### src/rtl/mem_access_stage.sv
// MIPS MEM pipeline stage: sized loads/stores over a req/ack data-memory port with timeout,
// upstream stall, BEQ/BNE resolution and registered MEM/WB outputs.
module mem_access_stage #(
    parameter int unsigned DATA_W  = 32,
    parameter int unsigned REG_W   = 5,
    parameter int unsigned TIMEOUT = 16
) (
    input  logic                clk,
    input  logic                reset,
    input  logic                ex_valid,
    input  logic [DATA_W-1:0]   ex_alu_result,
    input  logic [DATA_W-1:0]   ex_wdata,
    input  logic [DATA_W-1:0]   ex_branch_addr,
    input  logic                ex_zero,
    input  logic [REG_W-1:0]    ex_regdest,
    input  logic                ex_reg_write,
    input  logic                ex_branch,
    input  logic                ex_branch_ne,
    input  logic                ex_mem_read,
    input  logic                ex_mem_write,
    input  logic [1:0]          ex_size,
    input  logic                ex_unsigned,
    output logic                mem_req,
    output logic                mem_we,
    output logic [DATA_W-1:0]   mem_addr,
    output logic [DATA_W-1:0]   mem_wdata,
    output logic [DATA_W/8-1:0] mem_be,
    input  logic [DATA_W-1:0]   mem_rdata,
    input  logic                mem_ack,
    output logic                stall,
    output logic                pcsrc,
    output logic [DATA_W-1:0]   pcsrc_addr,
    output logic                wb_valid,
    output logic                wb_reg_write,
    output logic                wb_mem_to_reg,
    output logic [DATA_W-1:0]   wb_read_data,
    output logic [DATA_W-1:0]   wb_alu_result,
    output logic [REG_W-1:0]    wb_regdest,
    output logic                misalign_exc,
    output logic                bus_err
);

    localparam int unsigned BE_W  = DATA_W / 8;
    localparam int unsigned OFF_W = $clog2(BE_W);
    localparam int unsigned CNT_W = (TIMEOUT > 1) ? $clog2(TIMEOUT) : 1;
    localparam logic [CNT_W-1:0] CNT_LAST = CNT_W'((TIMEOUT == 0) ? 0 : TIMEOUT - 1);

    typedef enum logic [0:0] {StIdle, StAccess} state_e;

    state_e              state_q, state_d;
    logic [CNT_W-1:0]    cnt_q, cnt_d;
    logic                mem_req_q, mem_req_d;
    logic                mem_we_q, mem_we_d;
    logic [DATA_W-1:0]   mem_addr_q, mem_addr_d;
    logic [DATA_W-1:0]   mem_wdata_q, mem_wdata_d;
    logic [BE_W-1:0]     mem_be_q, mem_be_d;
    logic [OFF_W-1:0]    off_q, off_d;
    logic [1:0]          size_q, size_d;
    logic                unsigned_q, unsigned_d;
    logic                read_q, read_d;
    logic                reg_write_q, reg_write_d;
    logic [REG_W-1:0]    regdest_q, regdest_d;
    logic [DATA_W-1:0]   alu_q, alu_d;
    logic                wb_valid_q, wb_valid_d;
    logic                wb_reg_write_q, wb_reg_write_d;
    logic                wb_mem_to_reg_q, wb_mem_to_reg_d;
    logic [DATA_W-1:0]   wb_read_data_q, wb_read_data_d;
    logic [DATA_W-1:0]   wb_alu_result_q, wb_alu_result_d;
    logic [REG_W-1:0]    wb_regdest_q, wb_regdest_d;
    logic                misalign_q, misalign_d;
    logic                bus_err_q, bus_err_d;

    logic [OFF_W-1:0]    off;
    logic                is_mem;
    logic                misaligned;
    logic                timeout;
    logic [BE_W-1:0]     be_new;
    logic [DATA_W-1:0]   wdata_sh;
    logic [DATA_W-1:0]   rdata_sh;
    logic [DATA_W-1:0]   load_ext;

    assign off      = ex_alu_result[OFF_W-1:0];
    assign is_mem   = ex_mem_read | ex_mem_write;
    assign wdata_sh = ex_wdata << {off, 3'b000};
    assign rdata_sh = mem_rdata >> {off_q, 3'b000};
    assign timeout  = (TIMEOUT != 0) && (cnt_q == CNT_LAST);

    always_comb begin
        misaligned = 1'b0;
        be_new     = '0;
        case (ex_size)
            2'b00: begin
                be_new = BE_W'(1) << off;
            end
            2'b01: begin
                misaligned = off[0];
                be_new     = BE_W'(3) << off;
            end
            2'b10: begin
                misaligned = |off[1:0];
                be_new     = BE_W'(4'hF) << off;
            end
            default: begin
                // Dword only exists on the 64-bit datapath.
                misaligned = (DATA_W == 32) ? 1'b1 : |off;
                be_new     = '1;
            end
        endcase
    end

    always_comb begin
        load_ext = rdata_sh;
        case (size_q)
            2'b00: load_ext = unsigned_q ? DATA_W'(rdata_sh[7:0])
                                         : DATA_W'($signed(rdata_sh[7:0]));
            2'b01: load_ext = unsigned_q ? DATA_W'(rdata_sh[15:0])
                                         : DATA_W'($signed(rdata_sh[15:0]));
            2'b10: load_ext = unsigned_q ? DATA_W'(rdata_sh[31:0])
                                         : DATA_W'($signed(rdata_sh[31:0]));
            default: load_ext = rdata_sh;
        endcase
    end

    always_comb begin
        state_d         = state_q;
        cnt_d           = cnt_q;
        mem_req_d       = mem_req_q;
        mem_we_d        = mem_we_q;
        mem_addr_d      = mem_addr_q;
        mem_wdata_d     = mem_wdata_q;
        mem_be_d        = mem_be_q;
        off_d           = off_q;
        size_d          = size_q;
        unsigned_d      = unsigned_q;
        read_d          = read_q;
        reg_write_d     = reg_write_q;
        regdest_d       = regdest_q;
        alu_d           = alu_q;
        wb_valid_d      = wb_valid_q;
        wb_reg_write_d  = wb_reg_write_q;
        wb_mem_to_reg_d = wb_mem_to_reg_q;
        wb_read_data_d  = wb_read_data_q;
        wb_alu_result_d = wb_alu_result_q;
        wb_regdest_d    = wb_regdest_q;
        misalign_d      = 1'b0;
        bus_err_d       = 1'b0;
        stall           = 1'b0;

        case (state_q)
            StIdle: begin
                if (ex_valid && is_mem && misaligned) begin
                    misalign_d     = 1'b1;
                    wb_valid_d     = 1'b0;
                    wb_reg_write_d = 1'b0;
                end else if (ex_valid && is_mem) begin
                    stall       = 1'b1;
                    state_d     = StAccess;
                    cnt_d       = '0;
                    mem_req_d   = 1'b1;
                    mem_we_d    = ex_mem_write;
                    mem_addr_d  = {ex_alu_result[DATA_W-1:OFF_W], {OFF_W{1'b0}}};
                    mem_wdata_d = wdata_sh;
                    mem_be_d    = be_new;
                    off_d       = off;
                    size_d      = ex_size;
                    unsigned_d  = ex_unsigned;
                    read_d      = ex_mem_read;
                    reg_write_d = ex_reg_write;
                    regdest_d   = ex_regdest;
                    alu_d       = ex_alu_result;
                    wb_valid_d  = 1'b0;
                end else begin
                    wb_valid_d      = ex_valid;
                    wb_reg_write_d  = ex_reg_write;
                    wb_mem_to_reg_d = 1'b0;
                    wb_alu_result_d = ex_alu_result;
                    wb_regdest_d    = ex_regdest;
                end
            end
            StAccess: begin
                stall = ~mem_ack & ~timeout;
                if (mem_ack || timeout) begin
                    state_d     = StIdle;
                    mem_req_d   = 1'b0;
                    mem_we_d    = 1'b0;
                    mem_addr_d  = '0;
                    mem_wdata_d = '0;
                    mem_be_d    = '0;
                end
                // Ack takes priority over a coincident timeout.
                if (mem_ack) begin
                    wb_valid_d      = 1'b1;
                    wb_reg_write_d  = reg_write_q;
                    wb_mem_to_reg_d = read_q;
                    wb_read_data_d  = load_ext;
                    wb_alu_result_d = alu_q;
                    wb_regdest_d    = regdest_q;
                end else if (timeout) begin
                    bus_err_d      = 1'b1;
                    wb_valid_d     = 1'b0;
                    wb_reg_write_d = 1'b0;
                end else begin
                    cnt_d = cnt_q + 1'b1;
                end
            end
            default: state_d = StIdle;
        endcase
    end

    always_ff @(posedge clk or posedge reset) begin
        if (reset) begin
            state_q         <= StIdle;
            cnt_q           <= '0;
            mem_req_q       <= 1'b0;
            mem_we_q        <= 1'b0;
            mem_addr_q      <= '0;
            mem_wdata_q     <= '0;
            mem_be_q        <= '0;
            off_q           <= '0;
            size_q          <= '0;
            unsigned_q      <= 1'b0;
            read_q          <= 1'b0;
            reg_write_q     <= 1'b0;
            regdest_q       <= '0;
            alu_q           <= '0;
            wb_valid_q      <= 1'b0;
            wb_reg_write_q  <= 1'b0;
            wb_mem_to_reg_q <= 1'b0;
            wb_read_data_q  <= '0;
            wb_alu_result_q <= '0;
            wb_regdest_q    <= '0;
            misalign_q      <= 1'b0;
            bus_err_q       <= 1'b0;
        end else begin
            state_q         <= state_d;
            cnt_q           <= cnt_d;
            mem_req_q       <= mem_req_d;
            mem_we_q        <= mem_we_d;
            mem_addr_q      <= mem_addr_d;
            mem_wdata_q     <= mem_wdata_d;
            mem_be_q        <= mem_be_d;
            off_q           <= off_d;
            size_q          <= size_d;
            unsigned_q      <= unsigned_d;
            read_q          <= read_d;
            reg_write_q     <= reg_write_d;
            regdest_q       <= regdest_d;
            alu_q           <= alu_d;
            wb_valid_q      <= wb_valid_d;
            wb_reg_write_q  <= wb_reg_write_d;
            wb_mem_to_reg_q <= wb_mem_to_reg_d;
            wb_read_data_q  <= wb_read_data_d;
            wb_alu_result_q <= wb_alu_result_d;
            wb_regdest_q    <= wb_regdest_d;
            misalign_q      <= misalign_d;
            bus_err_q       <= bus_err_d;
        end
    end

    assign pcsrc      = (state_q == StIdle) & ex_valid & ex_branch & (ex_zero ^ ex_branch_ne);
    assign pcsrc_addr = ex_branch_addr;

    assign mem_req       = mem_req_q;
    assign mem_we        = mem_we_q;
    assign mem_addr      = mem_addr_q;
    assign mem_wdata     = mem_wdata_q;
    assign mem_be        = mem_be_q;
    assign wb_valid      = wb_valid_q;
    assign wb_reg_write  = wb_reg_write_q;
    assign wb_mem_to_reg = wb_mem_to_reg_q;
    assign wb_read_data  = wb_read_data_q;
    assign wb_alu_result = wb_alu_result_q;
    assign wb_regdest    = wb_regdest_q;
    assign misalign_exc  = misalign_q;
    assign bus_err       = bus_err_q;

endmodule

### config.mk
export PLATFORM = asap7
export DESIGN_NAME = mem_access_stage
export DESIGN_NICKNAME = d
export VERILOG_FILES = /design/src/rtl/mem_access_stage.sv
export SDC_FILE = /design/constraint.sdc
export NUM_CORES = 1
export LEC_CHECK = 0
export ABC_AREA = 1
export BUFFER_PORTS_ARGS = -buffer_cell BUFx2_ASAP7_75t_R
export CAP_MARGIN = 20
export CORE_ASPECT_RATIO = 0.5
export CORE_UTILIZATION = 55
export CORNER = BC
export DETAILED_ROUTE_END_ITERATION = 10
export PLACE_DENSITY_LB_ADDON = 0.08
export REMOVE_ABC_BUFFERS = 1
export SYNTH_ARGS = -nofsm -noshare
export SYNTH_HDL_FRONTEND = slang
export SYNTH_SLANG_ARGS = --single-unit
export TNS_END_PERCENT = 1
### constraint.sdc
# times in ps, capacitances in fF
create_clock -name clk -period 540 [get_ports clk]
set_input_delay 54 -clock clk [delete_from_list [all_inputs] [get_ports clk]]
set_output_delay 54 -clock clk [all_outputs]
set_load 5 [all_outputs]
==> results of run 1 <==
[through the flow]
step,power (mW),setup slack [ps]
final,2.25,175
after global routing,2.31,160
after CTS,2.25,165
after detailed placement,1.68,191
after global placement,1.67,194
after floorplan,1.48,-137
[worst max-delay path, delay by kind of cell (launching register included)]
kind	cells	cell delay, ps
AO/OA/AOI/OAI	2	53
buffers and inverters	4	113
flip-flops	1	48
AND/OR/NAND/NOR	1	31
[metal layers]
layer	routed length [um]	vias to the layer above	share of wire (%)	GRT usage (%)
M5	236	42	6.6	4.84
M2	1230	6289	35	26.3
M3	1660	746	47	23.2
M6	48	8	1.4	1.33
M7	0	-	0	0
M1	-	4236	-	-
M4	375	270	11	3.75
[how the worst min path moves through the flow]
stage / from / slack (ps) / endpoint
CTS: ex_alu_result[31] / 5 / alu_q[31]$_DFFE_PP0P_
floorplan: wb_mem_to_reg$_DFFE_PP0P_ / 36 / wb_mem_to_reg$_DFFE_PP0P_
global route: ex_regdest[1] / 5 / regdest_q[1]$_DFFE_PP0P_
finish: ex_regdest[1] / 7 / regdest_q[1]$_DFFE_PP0P_
global placement: mem_wdata[10]$_DFFE_PP0P_ / 38 / mem_wdata[10]$_DFFE_PP0P_
detailed placement: mem_addr[12]$_DFFE_PP0P_ / 38 / mem_addr[12]$_DFFE_PP0P_
[cell type report]
cell class	count	area [um^2]	area share [%]
Sequential cell	189	71.6	37.8
Multi-Input combinational cell	699	70.9	37.4
Timing Repair Buffer	268	20.0	10.6
Inverter	197	8.75	4.62
Tie cell	191	8.35	4.41
Clock buffer	24	6.60	3.49
Tap cell	88	2.57	1.35
Clock inverter	7	0.598	0.316
[kinds of logic (layout without fill, tap and decap cells)]
logic type,Yosys count,in the layout,synth area share (%)
simple gates,351,351,21.1
compound gates,347,347,23.1
buf+inv,300,496,10.7
flops,189,189,44.9
other cells,2,191,0.0548
xor+xnor,1,1,0.100
[cell usage in the layout, fill, tap and decap left out]
master | Yosys | routed
AND2x2_ASAP7_75t_R | 36 | 36
AND3x1_ASAP7_75t_R | 12 | 12
AO21x1_ASAP7_75t_R | 115 | 115
AOI21x1_ASAP7_75t_R | 69 | 69
AOI22x1_ASAP7_75t_R | 3 | 3
BUFx12_ASAP7_75t_R | 0 | 3
BUFx16f_ASAP7_75t_R | 0 | 16
BUFx2_ASAP7_75t_R | 71 | 258
BUFx3_ASAP7_75t_R | 23 | 6
BUFx6f_ASAP7_75t_R | 6 | 5
BUFx8_ASAP7_75t_R | 0 | 4
DFFASRHQNx1_ASAP7_75t_R | 189 | 189
INVx1_ASAP7_75t_R | 192 | 191
INVx2_ASAP7_75t_R | 4 | 4
INVx3_ASAP7_75t_R | 0 | 4
INVx4_ASAP7_75t_R | 1 | 3
INVx5_ASAP7_75t_R | 0 | 2
NAND2x1_ASAP7_75t_R | 143 | 143
NAND2x2_ASAP7_75t_R | 4 | 4
NAND3x1_ASAP7_75t_R | 27 | 27
NOR2x1_ASAP7_75t_R | 109 | 108
NOR2x2_ASAP7_75t_R | 4 | 5
NOR3x1_ASAP7_75t_R | 8 | 8
OA21x2_ASAP7_75t_R | 31 | 31
OAI21x1_ASAP7_75t_R | 123 | 123
OAI22x1_ASAP7_75t_R | 6 | 6
OR2x2_ASAP7_75t_R | 8 | 8
TIEHIx1_ASAP7_75t_R | 1 | 189
TIELOx1_ASAP7_75t_R | 1 | 2
XOR2x2_ASAP7_75t_R | 1 | 1
[power by group]
part | internal [mW] | switching, mW | total (mW)
sequential | 0.662 | 0.113 | 0.775
clock | 0.354 | 0.223 | 0.577
combinational | 0.340 | 0.553 | 0.893
total | 1.36 | 0.889 | 2.25
==> metrics.md, run 1 <==
| Metric | Value |
|---|---|
| Detailed Place HPWL | `2.54 mm` |
| TritonCTS clock tree | `done` |
| Count of mapped cells out of synthesis | `1,190` |
| RR Endpoint | `wb_read_data[27]$_DFFE_PP0P_` |
| Critical Path Sink Type | `output pin` |
| Detailed-router iteration count before antenna repair | `4` |
| Wire length of the first global-routing pass | `5.54 mm` |
| Buffers on Ports | `257` |
| Fmax | `2740 MHz` |
| Data arrival, critical path | `311 ps` |
| Slew at the pin with the worst max-slew slack | `213 ps` |
| Nets | `1,709` |
| Layout area overhead | `18.6%` |
| Most used DFF post-synth | `DFFASRHQNx1_ASAP7_75t_R` |
| Placed insts | `1,632` |
| Number of ports placed on the die boundary | `324` |
| Main area contributors after synthesis | `DFFASRHQNx1_ASAP7_75t_R, OAI21x1_ASAP7_75t_R, NAND2x1_ASAP7_75t_R` |
| Total wire length after detailed routing | `3.55 mm` |
| CP Capture Point | `stall` |
| Count of unique library cells instantiated by Yosys | `26` |
| CTS Buffer Depth | `2` |
| Synth top area share | `44.9%` |
| Initial DRC Count | `219` |
| GRT Util Overall | `11.9%` |
| Setup slack on the worst flop-to-flop path | `183 ps` |
| R2r worst-path depth | `5` |
| Routed Antenna Nets | `0` |
| RSZ-0062 raised after global routing | `no` |
| Leakage component of the power | `88.2 nW` |
| Total Die Area | `367 um^2` |
| Final Instance Count excl. Fillers | `1,663` |
| Final core utilization | `66.3%` |
| CTS buffer count | `17` |
| Areal power density over the cells | `11,900 nW/um^2` |
| Type of the most critical hold path | `input port to flip-flop` |
| Effective utilization at floorplan | `55.9%` |
| Max cap viols | `0` |
| Maximum fanout count along the critical path | `86` |
| Minimum hold slack | `7.00 ps` |
| Vias in the first global route | `11,000` |
| Number of antenna diodes | `0` |
| Sequential share of the synthesized area | `44.9%` |
| DIE WIDTH | `26.1 um` |
| Critical Path Source | `state_q$_DFF_PP0_` |
| Count of warnings emitted by yosys | `1` |
| Clock period minus worst slack | `365 ps` |
| Post-synthesis average cell area | `0.134 um^2` |
| Final Setup Violations | `0` |
| Count of cells resized by post-cts repair | `0` |
| Filler Cell Count | `1,581` |
| Die height | `14.0 um` |
| Post-synthesis async set-or-reset flop share | `100%` |
| Fin Clk Skew | `7.49 ps` |
| Number of max-slew violations in the final report | `0` |
| Critical-path cell list | `BUFx6f, NOR2x1, INVx1, AOI21x1, AOI21x1, INVx1, BUFx2` |
| Cts hold-fix bufs | `0` |
| Hold depth | `2` |
| Area inside the core boundary | `285 um^2` |
| Delay of the slowest cell on the worst path | `48 ps` |
| Grt ovf | `0` |
| Sum of negative setup slack | `0 ps` |
| Most area-hungry cell type in the Yosys netlist | `DFFASRHQNx1_ASAP7_75t_R` |
| Summed instance area of the synthesized netlist | `160 um^2` |
| Buffer type at the clock tree root | `BUFx8_ASAP7_75t_R` |
| Post-detailed-route DRC marker count | `0` |
| Register bit count reported by yosys | `189` |
| H-tree levels | `4` |
| Summed area of non-filler cells in the final layout | `189 um^2` |
| Gpl congestion | `0.573` |
| Required arrival time at the worst endpoint | `486 ps` |
| Worst Path Class, Setup | `flip-flop to output pin` |
| Status | `complete, no violations` |
| Standard-cell rows | `44` |
| Fraction of layout cells with a size suffix above 1 | `24.8%` |
| Setup fix buffers added after clock tree synthesis | `0` |
| Worst rel slew slack | `33.3%` |
| Cell area after placement | `182 um^2` |
| Post-route fraction of the period consumed by the critical path | `67.6%` |
| Commonest cells in the netlist | `INVx1_ASAP7_75t_R, DFFASRHQNx1_ASAP7_75t_R, NAND2x1_ASAP7_75t_R, OAI21x1_ASAP7_75t_R, AO21x1_ASAP7_75t_R` |
| Vias/cell | `6.97` |
| Nature of the critical path startpoint | `flip-flop` |
| Worst-Skew Late Latency | `63 ps` |
| Maximum vdd ir drop | `3580 uV` |
| Sink Count | `189` |
| Clock transition at the registers of the reported paths | `12 ps` |
| Crit path max-delay cell type | `DFFASRHQNx1_ASAP7_75t_R` |
| Worst R2R Start | `alu_q[1]$_DFFE_PP0P_` |
| Leading cell type by number of instances after synthesis | `INVx1_ASAP7_75t_R` |
| Pin count of the biggest net entering global routing | `87` |
| Average wire per standard cell | `2.13 um` |
| Total via count after detailed routing | `11,600` |
| Final hold violations | `0` |
No activity file was read; power rests on OpenSTA's default activity.
==> run 2, diff against run 1 <==
ABC_AREA = 0   (was 1)
CORE_UTILIZATION = 48   (was 55)
clock period = 330 ps   (was 540 ps; I/O delays follow)
==> run 2 against run 1 <==
Clock skew shrank 1.7 ps. Via count shrank 1.7%. Die area grew 1.2%. Synthesized cell count shrank 17%. Global-route usage shrank 0.30 points. Power grew 55%. Sequential power grew 51%.
==> metrics.md, run 2 <==
| Metric | Value |
|---|---|
| Nets | `1,621 (-5.1%)` |
| Minimum hold slack | `2.39 ps (-4.61 ps)` |
| Count of cells resized by post-cts repair | `0 (unchanged)` |
| Vias in the first global route | `10,600 (-4.0%)` |
| Number of antenna diodes | `0 (unchanged)` |
| Layout area overhead | `27.4%` |
| Leakage component of the power | `87.9 nW (-0.43%)` |
| H-tree levels | `4 (unchanged)` |
| Worst-case setup margin in the final layout | `42.9 ps (-132 ps)` |
| Net switching fraction of the power | `36.1% (-3.5 points)` |
| Count of unique library cells instantiated by Yosys | `37 (+42%)` |
| Maximum vdd ir drop | `5700 uV (+59%)` |
| Maximum fanout count along the critical path | `10 (-88%)` |
| Clock period minus worst slack | `287 ps` |
| Count of mapped cells out of synthesis | `989 (-17%)` |
| Buffer type at the clock tree root | `BUFx8_ASAP7_75t_R` |
| Highest-count cells in the layout ignoring fill and taps | `BUFx2_ASAP7_75t_R, DFFASRHQNx1_ASAP7_75t_R, TIEHIx1_ASAP7_75t_R, INVx1_ASAP7_75t_R, AO21x1_ASAP7_75t_R` |
| Nature of the critical path startpoint | `flip-flop` |
| CTS buffer count | `17 (unchanged)` |
| Standard-cell rows | `44 (unchanged)` |
| Detailed-router iteration count before antenna repair | `4 (unchanged)` |
| Vias/cell | `7.23 (+3.7%)` |
| Cell area after placement | `165 um^2 (-9.3%)` |
| Required arrival time at the worst endpoint | `297 ps (-189 ps)` |
| Wire length of the first global-routing pass | `5.48 mm (-1.2%)` |
| Effective utilization at floorplan | `49.1% (-6.8 points)` |
| Clock transition at the registers of the reported paths | `11 ps (about the same)` |
| Type of the most critical hold path | `input port to flip-flop` |
| Worst-case setup slack after placement | `87.3 ps (-104 ps)` |
| Most common library cell in the layout ignoring fill and taps | `BUFx2_ASAP7_75t_R` |
| Data arrival, critical path | `254 ps (-57 ps)` |
| Area inside the core boundary | `287 um^2 (+0.67%)` |
| Worst rel slew slack | `59.0% (+26 points)` |
| Number of max-slew violations in the final report | `0 (unchanged)` |
| Final core utilization | `62.6% (-3.7 points)` |
| Summed area of non-filler cells in the final layout | `180 um^2 (-5.0%)` |
| Combinational cell fraction of total power | `38.3% (-1.5 points)` |
| GRT Util Overall | `11.6% (-0.30 points)` |
| Die height | `14.1 um (+0.57%)` |
| Sink Count | `189 (unchanged)` |
| Fmax | `3480 MHz` |
| Max cap viols | `0 (unchanged)` |
| Status | `complete, no violations` |
| Final Setup Violations | `0 (unchanged)` |
| Routed Antenna Nets | `0 (unchanged)` |
| Most used DFF post-synth | `DFFASRHQNx1_ASAP7_75t_R` |
| Post-detailed-route DRC marker count | `0 (unchanged)` |
| Total wire length after detailed routing | `3.58 mm (+0.82%)` |
| Buffers on Ports | `257 (unchanged)` |
| Worst-Skew Late Latency | `61 ps (-2 ps)` |
| Leading cell type by number of instances after synthesis | `DFFASRHQNx1_ASAP7_75t_R` |
| Critical Path Sink Type | `output pin` |
| Setup fix buffers added after clock tree synthesis | `0 (unchanged)` |
| Post-route fraction of the period consumed by the critical path | `87.0%` |
| Total via count after detailed routing | `11,400 (-1.7%)` |
| Hold depth | `3 (+1)` |
| Areal power density over the cells | `19,300 nW/um^2 (+63%)` |
| RSZ-0062 raised after global routing | `no` |
| Total Die Area | `371 um^2 (+1.2%)` |
| Sequential share of the synthesized area | `50.7% (+5.9 points)` |
| Gpl congestion | `0.563 (-1.8%)` |
| TritonCTS clock tree | `done` |
| Main area contributors after synthesis | `DFFASRHQNx1_ASAP7_75t_R, AO21x1_ASAP7_75t_R, NAND2x1_ASAP7_75t_R` |
| Initial DRC Count | `324 (+48%)` |
| Final hold violations | `0 (unchanged)` |
| Post-synthesis async set-or-reset flop share | `100% (unchanged)` |
| Detailed Place HPWL | `2.51 mm (-1.2%)` |
| Pin count of the biggest net entering global routing | `75 (-14%)` |
| Clock power share | `28.0% (+2.3 points)` |
| Fin Clk Skew | `5.75 ps (-1.74 ps)` |
| DIE WIDTH | `26.3 um (+0.61%)` |
| Most area-hungry cell type in the Yosys netlist | `DFFASRHQNx1_ASAP7_75t_R` |
| Int Power | `2.22 mW (+64%)` |
| Sum of negative setup slack | `0 ps (unchanged)` |
| Number of ports placed on the die boundary | `324 (unchanged)` |
| Count of warnings emitted by yosys | `1 (unchanged)` |
| Register bit count reported by yosys | `189 (unchanged)` |
| Slew at the pin with the worst max-slew slack | `131 ps (-82.0 ps)` |
| Sequential Power Share | `33.7% (-0.8 points)` |
| R2r worst-path depth | `6 (+1)` |
| Summed instance area of the synthesized netlist | `141 um^2 (-12%)` |
| Grt ovf | `0 (unchanged)` |
| Synth top area share | `50.7% (+5.9 points)` |
| CTS Buffer Depth | `2 (unchanged)` |
| Fraction of layout cells with a size suffix above 1 | `42.5% (+18 points)` |
| Net load switching power | `1.26 mW (+41%)` |
| Average wire per standard cell | `2.27 um (+6.4%)` |
| Worst Path Class, Setup | `flip-flop to output pin` |
| Commonest cells in the netlist | `DFFASRHQNx1_ASAP7_75t_R, INVx1_ASAP7_75t_R, AO21x1_ASAP7_75t_R, NAND2x1_ASAP7_75t_R, BUFx2_ASAP7_75t_R` |
| Post-synthesis average cell area | `0.143 um^2 (+6.4%)` |
[run 2: changes by cell type after synthesis, moves of 14 or more]
cell and change:
NOR2x1_ASAP7_75t_R -107, OA211x2_ASAP7_75t_R +55, AO22x1_ASAP7_75t_R +16, AO32x1_ASAP7_75t_R +32, AO221x1_ASAP7_75t_R +17, AOI21x1_ASAP7_75t_R -62, NAND3x1_ASAP7_75t_R -27, INVx1_ASAP7_75t_R -38
AND2x2_ASAP7_75t_R +37, AO21x2_ASAP7_75t_R +29, NAND2x1_ASAP7_75t_R -50, BUFx3_ASAP7_75t_R -14, OAI21x1_ASAP7_75t_R -119
[run 2: kinds of logic (layout without fill, tap and decap cells)]
group | count (synthesis) | count (layout) | synth area share, %
xor gates and xnor gates | 2 | 2 | 0.227
buffers and inverters | 256 | 566 | 10.6
other | 2 | 191 | 0.0620
DFF | 189 | 189 | 50.7
and+or+nand+nor | 223 | 223 | 14.3
AOI/OAI and AO/OA | 317 | 317 | 24.1
[run 2: final cells by class]
class / instances / area [um^2]
Multi-Input combinational cell: 542 / 54.6
Sequential cell: 189 / 71.6
Tie cell: 191 / 8.35
Tap cell: 88 / 2.57
Fill cell: 1545 / 107
Inverter: 156 / 6.90
Clock buffer: 26 / 7.01
Timing Repair Buffer: 378 / 28.4
Clock inverter: 6 / 0.510
[run 2: power by group through the flow]
stage / clock network (mW) / logic, mW / registers [mW]
global placement: 0 / 1.29 / 1.18
finish: 0.972 / 1.33 / 1.17
floorplan: 0 / 0.949 / 1.19
detailed placement: 0 / 1.30 / 1.19
global route: 1.01 / 1.38 / 1.18
CTS: 0.980 / 1.33 / 1.17
[run 2: worst paths after layout]
path                                       start                           end  slack (ps)
setup / recovery               state_q$_DFF_PP0_                         stall          43
setup reg to reg               state_q$_DFF_PP0_  wb_read_data[27]$_DFFE_PP0P_          84
hold reg to reg            mem_be[0]$_DFFE_PP0P_         mem_be[0]$_DFFE_PP0P_          39
hold / removal                 ex_alu_result[26]      mem_addr[26]$_DFFE_PP0P_           2
min in group asynchronous                  reset     wb_regdest[0]$_DFFE_PP0P_           4
max in group asynchronous                  reset      mem_addr[17]$_DFFE_PP0P_         228
[run 2: metal layers]
metal | wire length, um | vias up | GRT usage (%) | part of all wire [%]
M1 | - | 4054 | - | -
M2 | 1270 | 6206 | 25.5 | 36
M3 | 1710 | 849 | 23.2 | 48
M4 | 345 | 254 | 3.75 | 9.6
M5 | 220 | 28 | 3.98 | 6.1
M6 | 30 | 2 | 0.954 | 0.84
M7 | 0 | - | 0 | 0
[run 2: what timing repair did]
action	CTS	global route
endpoints found under the setup margin	0	0
hold endpoints to repair	130	6
hold buffers	91	6
[run 2: worst max-delay path, stage by stage (launching register included)]
cell                     delay, ps
DFFASRHQNx1_ASAP7_75t_R         63
OA211x2_ASAP7_75t_R             51
OAI21x1_ASAP7_75t_R             26
NAND2x1_ASAP7_75t_R             25
BUFx2_ASAP7_75t_R               27
[run 2: through the flow]
stage | total power, mW | instances
5_1_grt | 3.57 | 1576
2_1_floorplan | 2.14 | 1078
3_5_place_dp | 2.49 | 1447
3_3_place_gp | 2.48 | 1446
6_report | 3.48 | 1576
4_1_cts | 3.48 | 1570
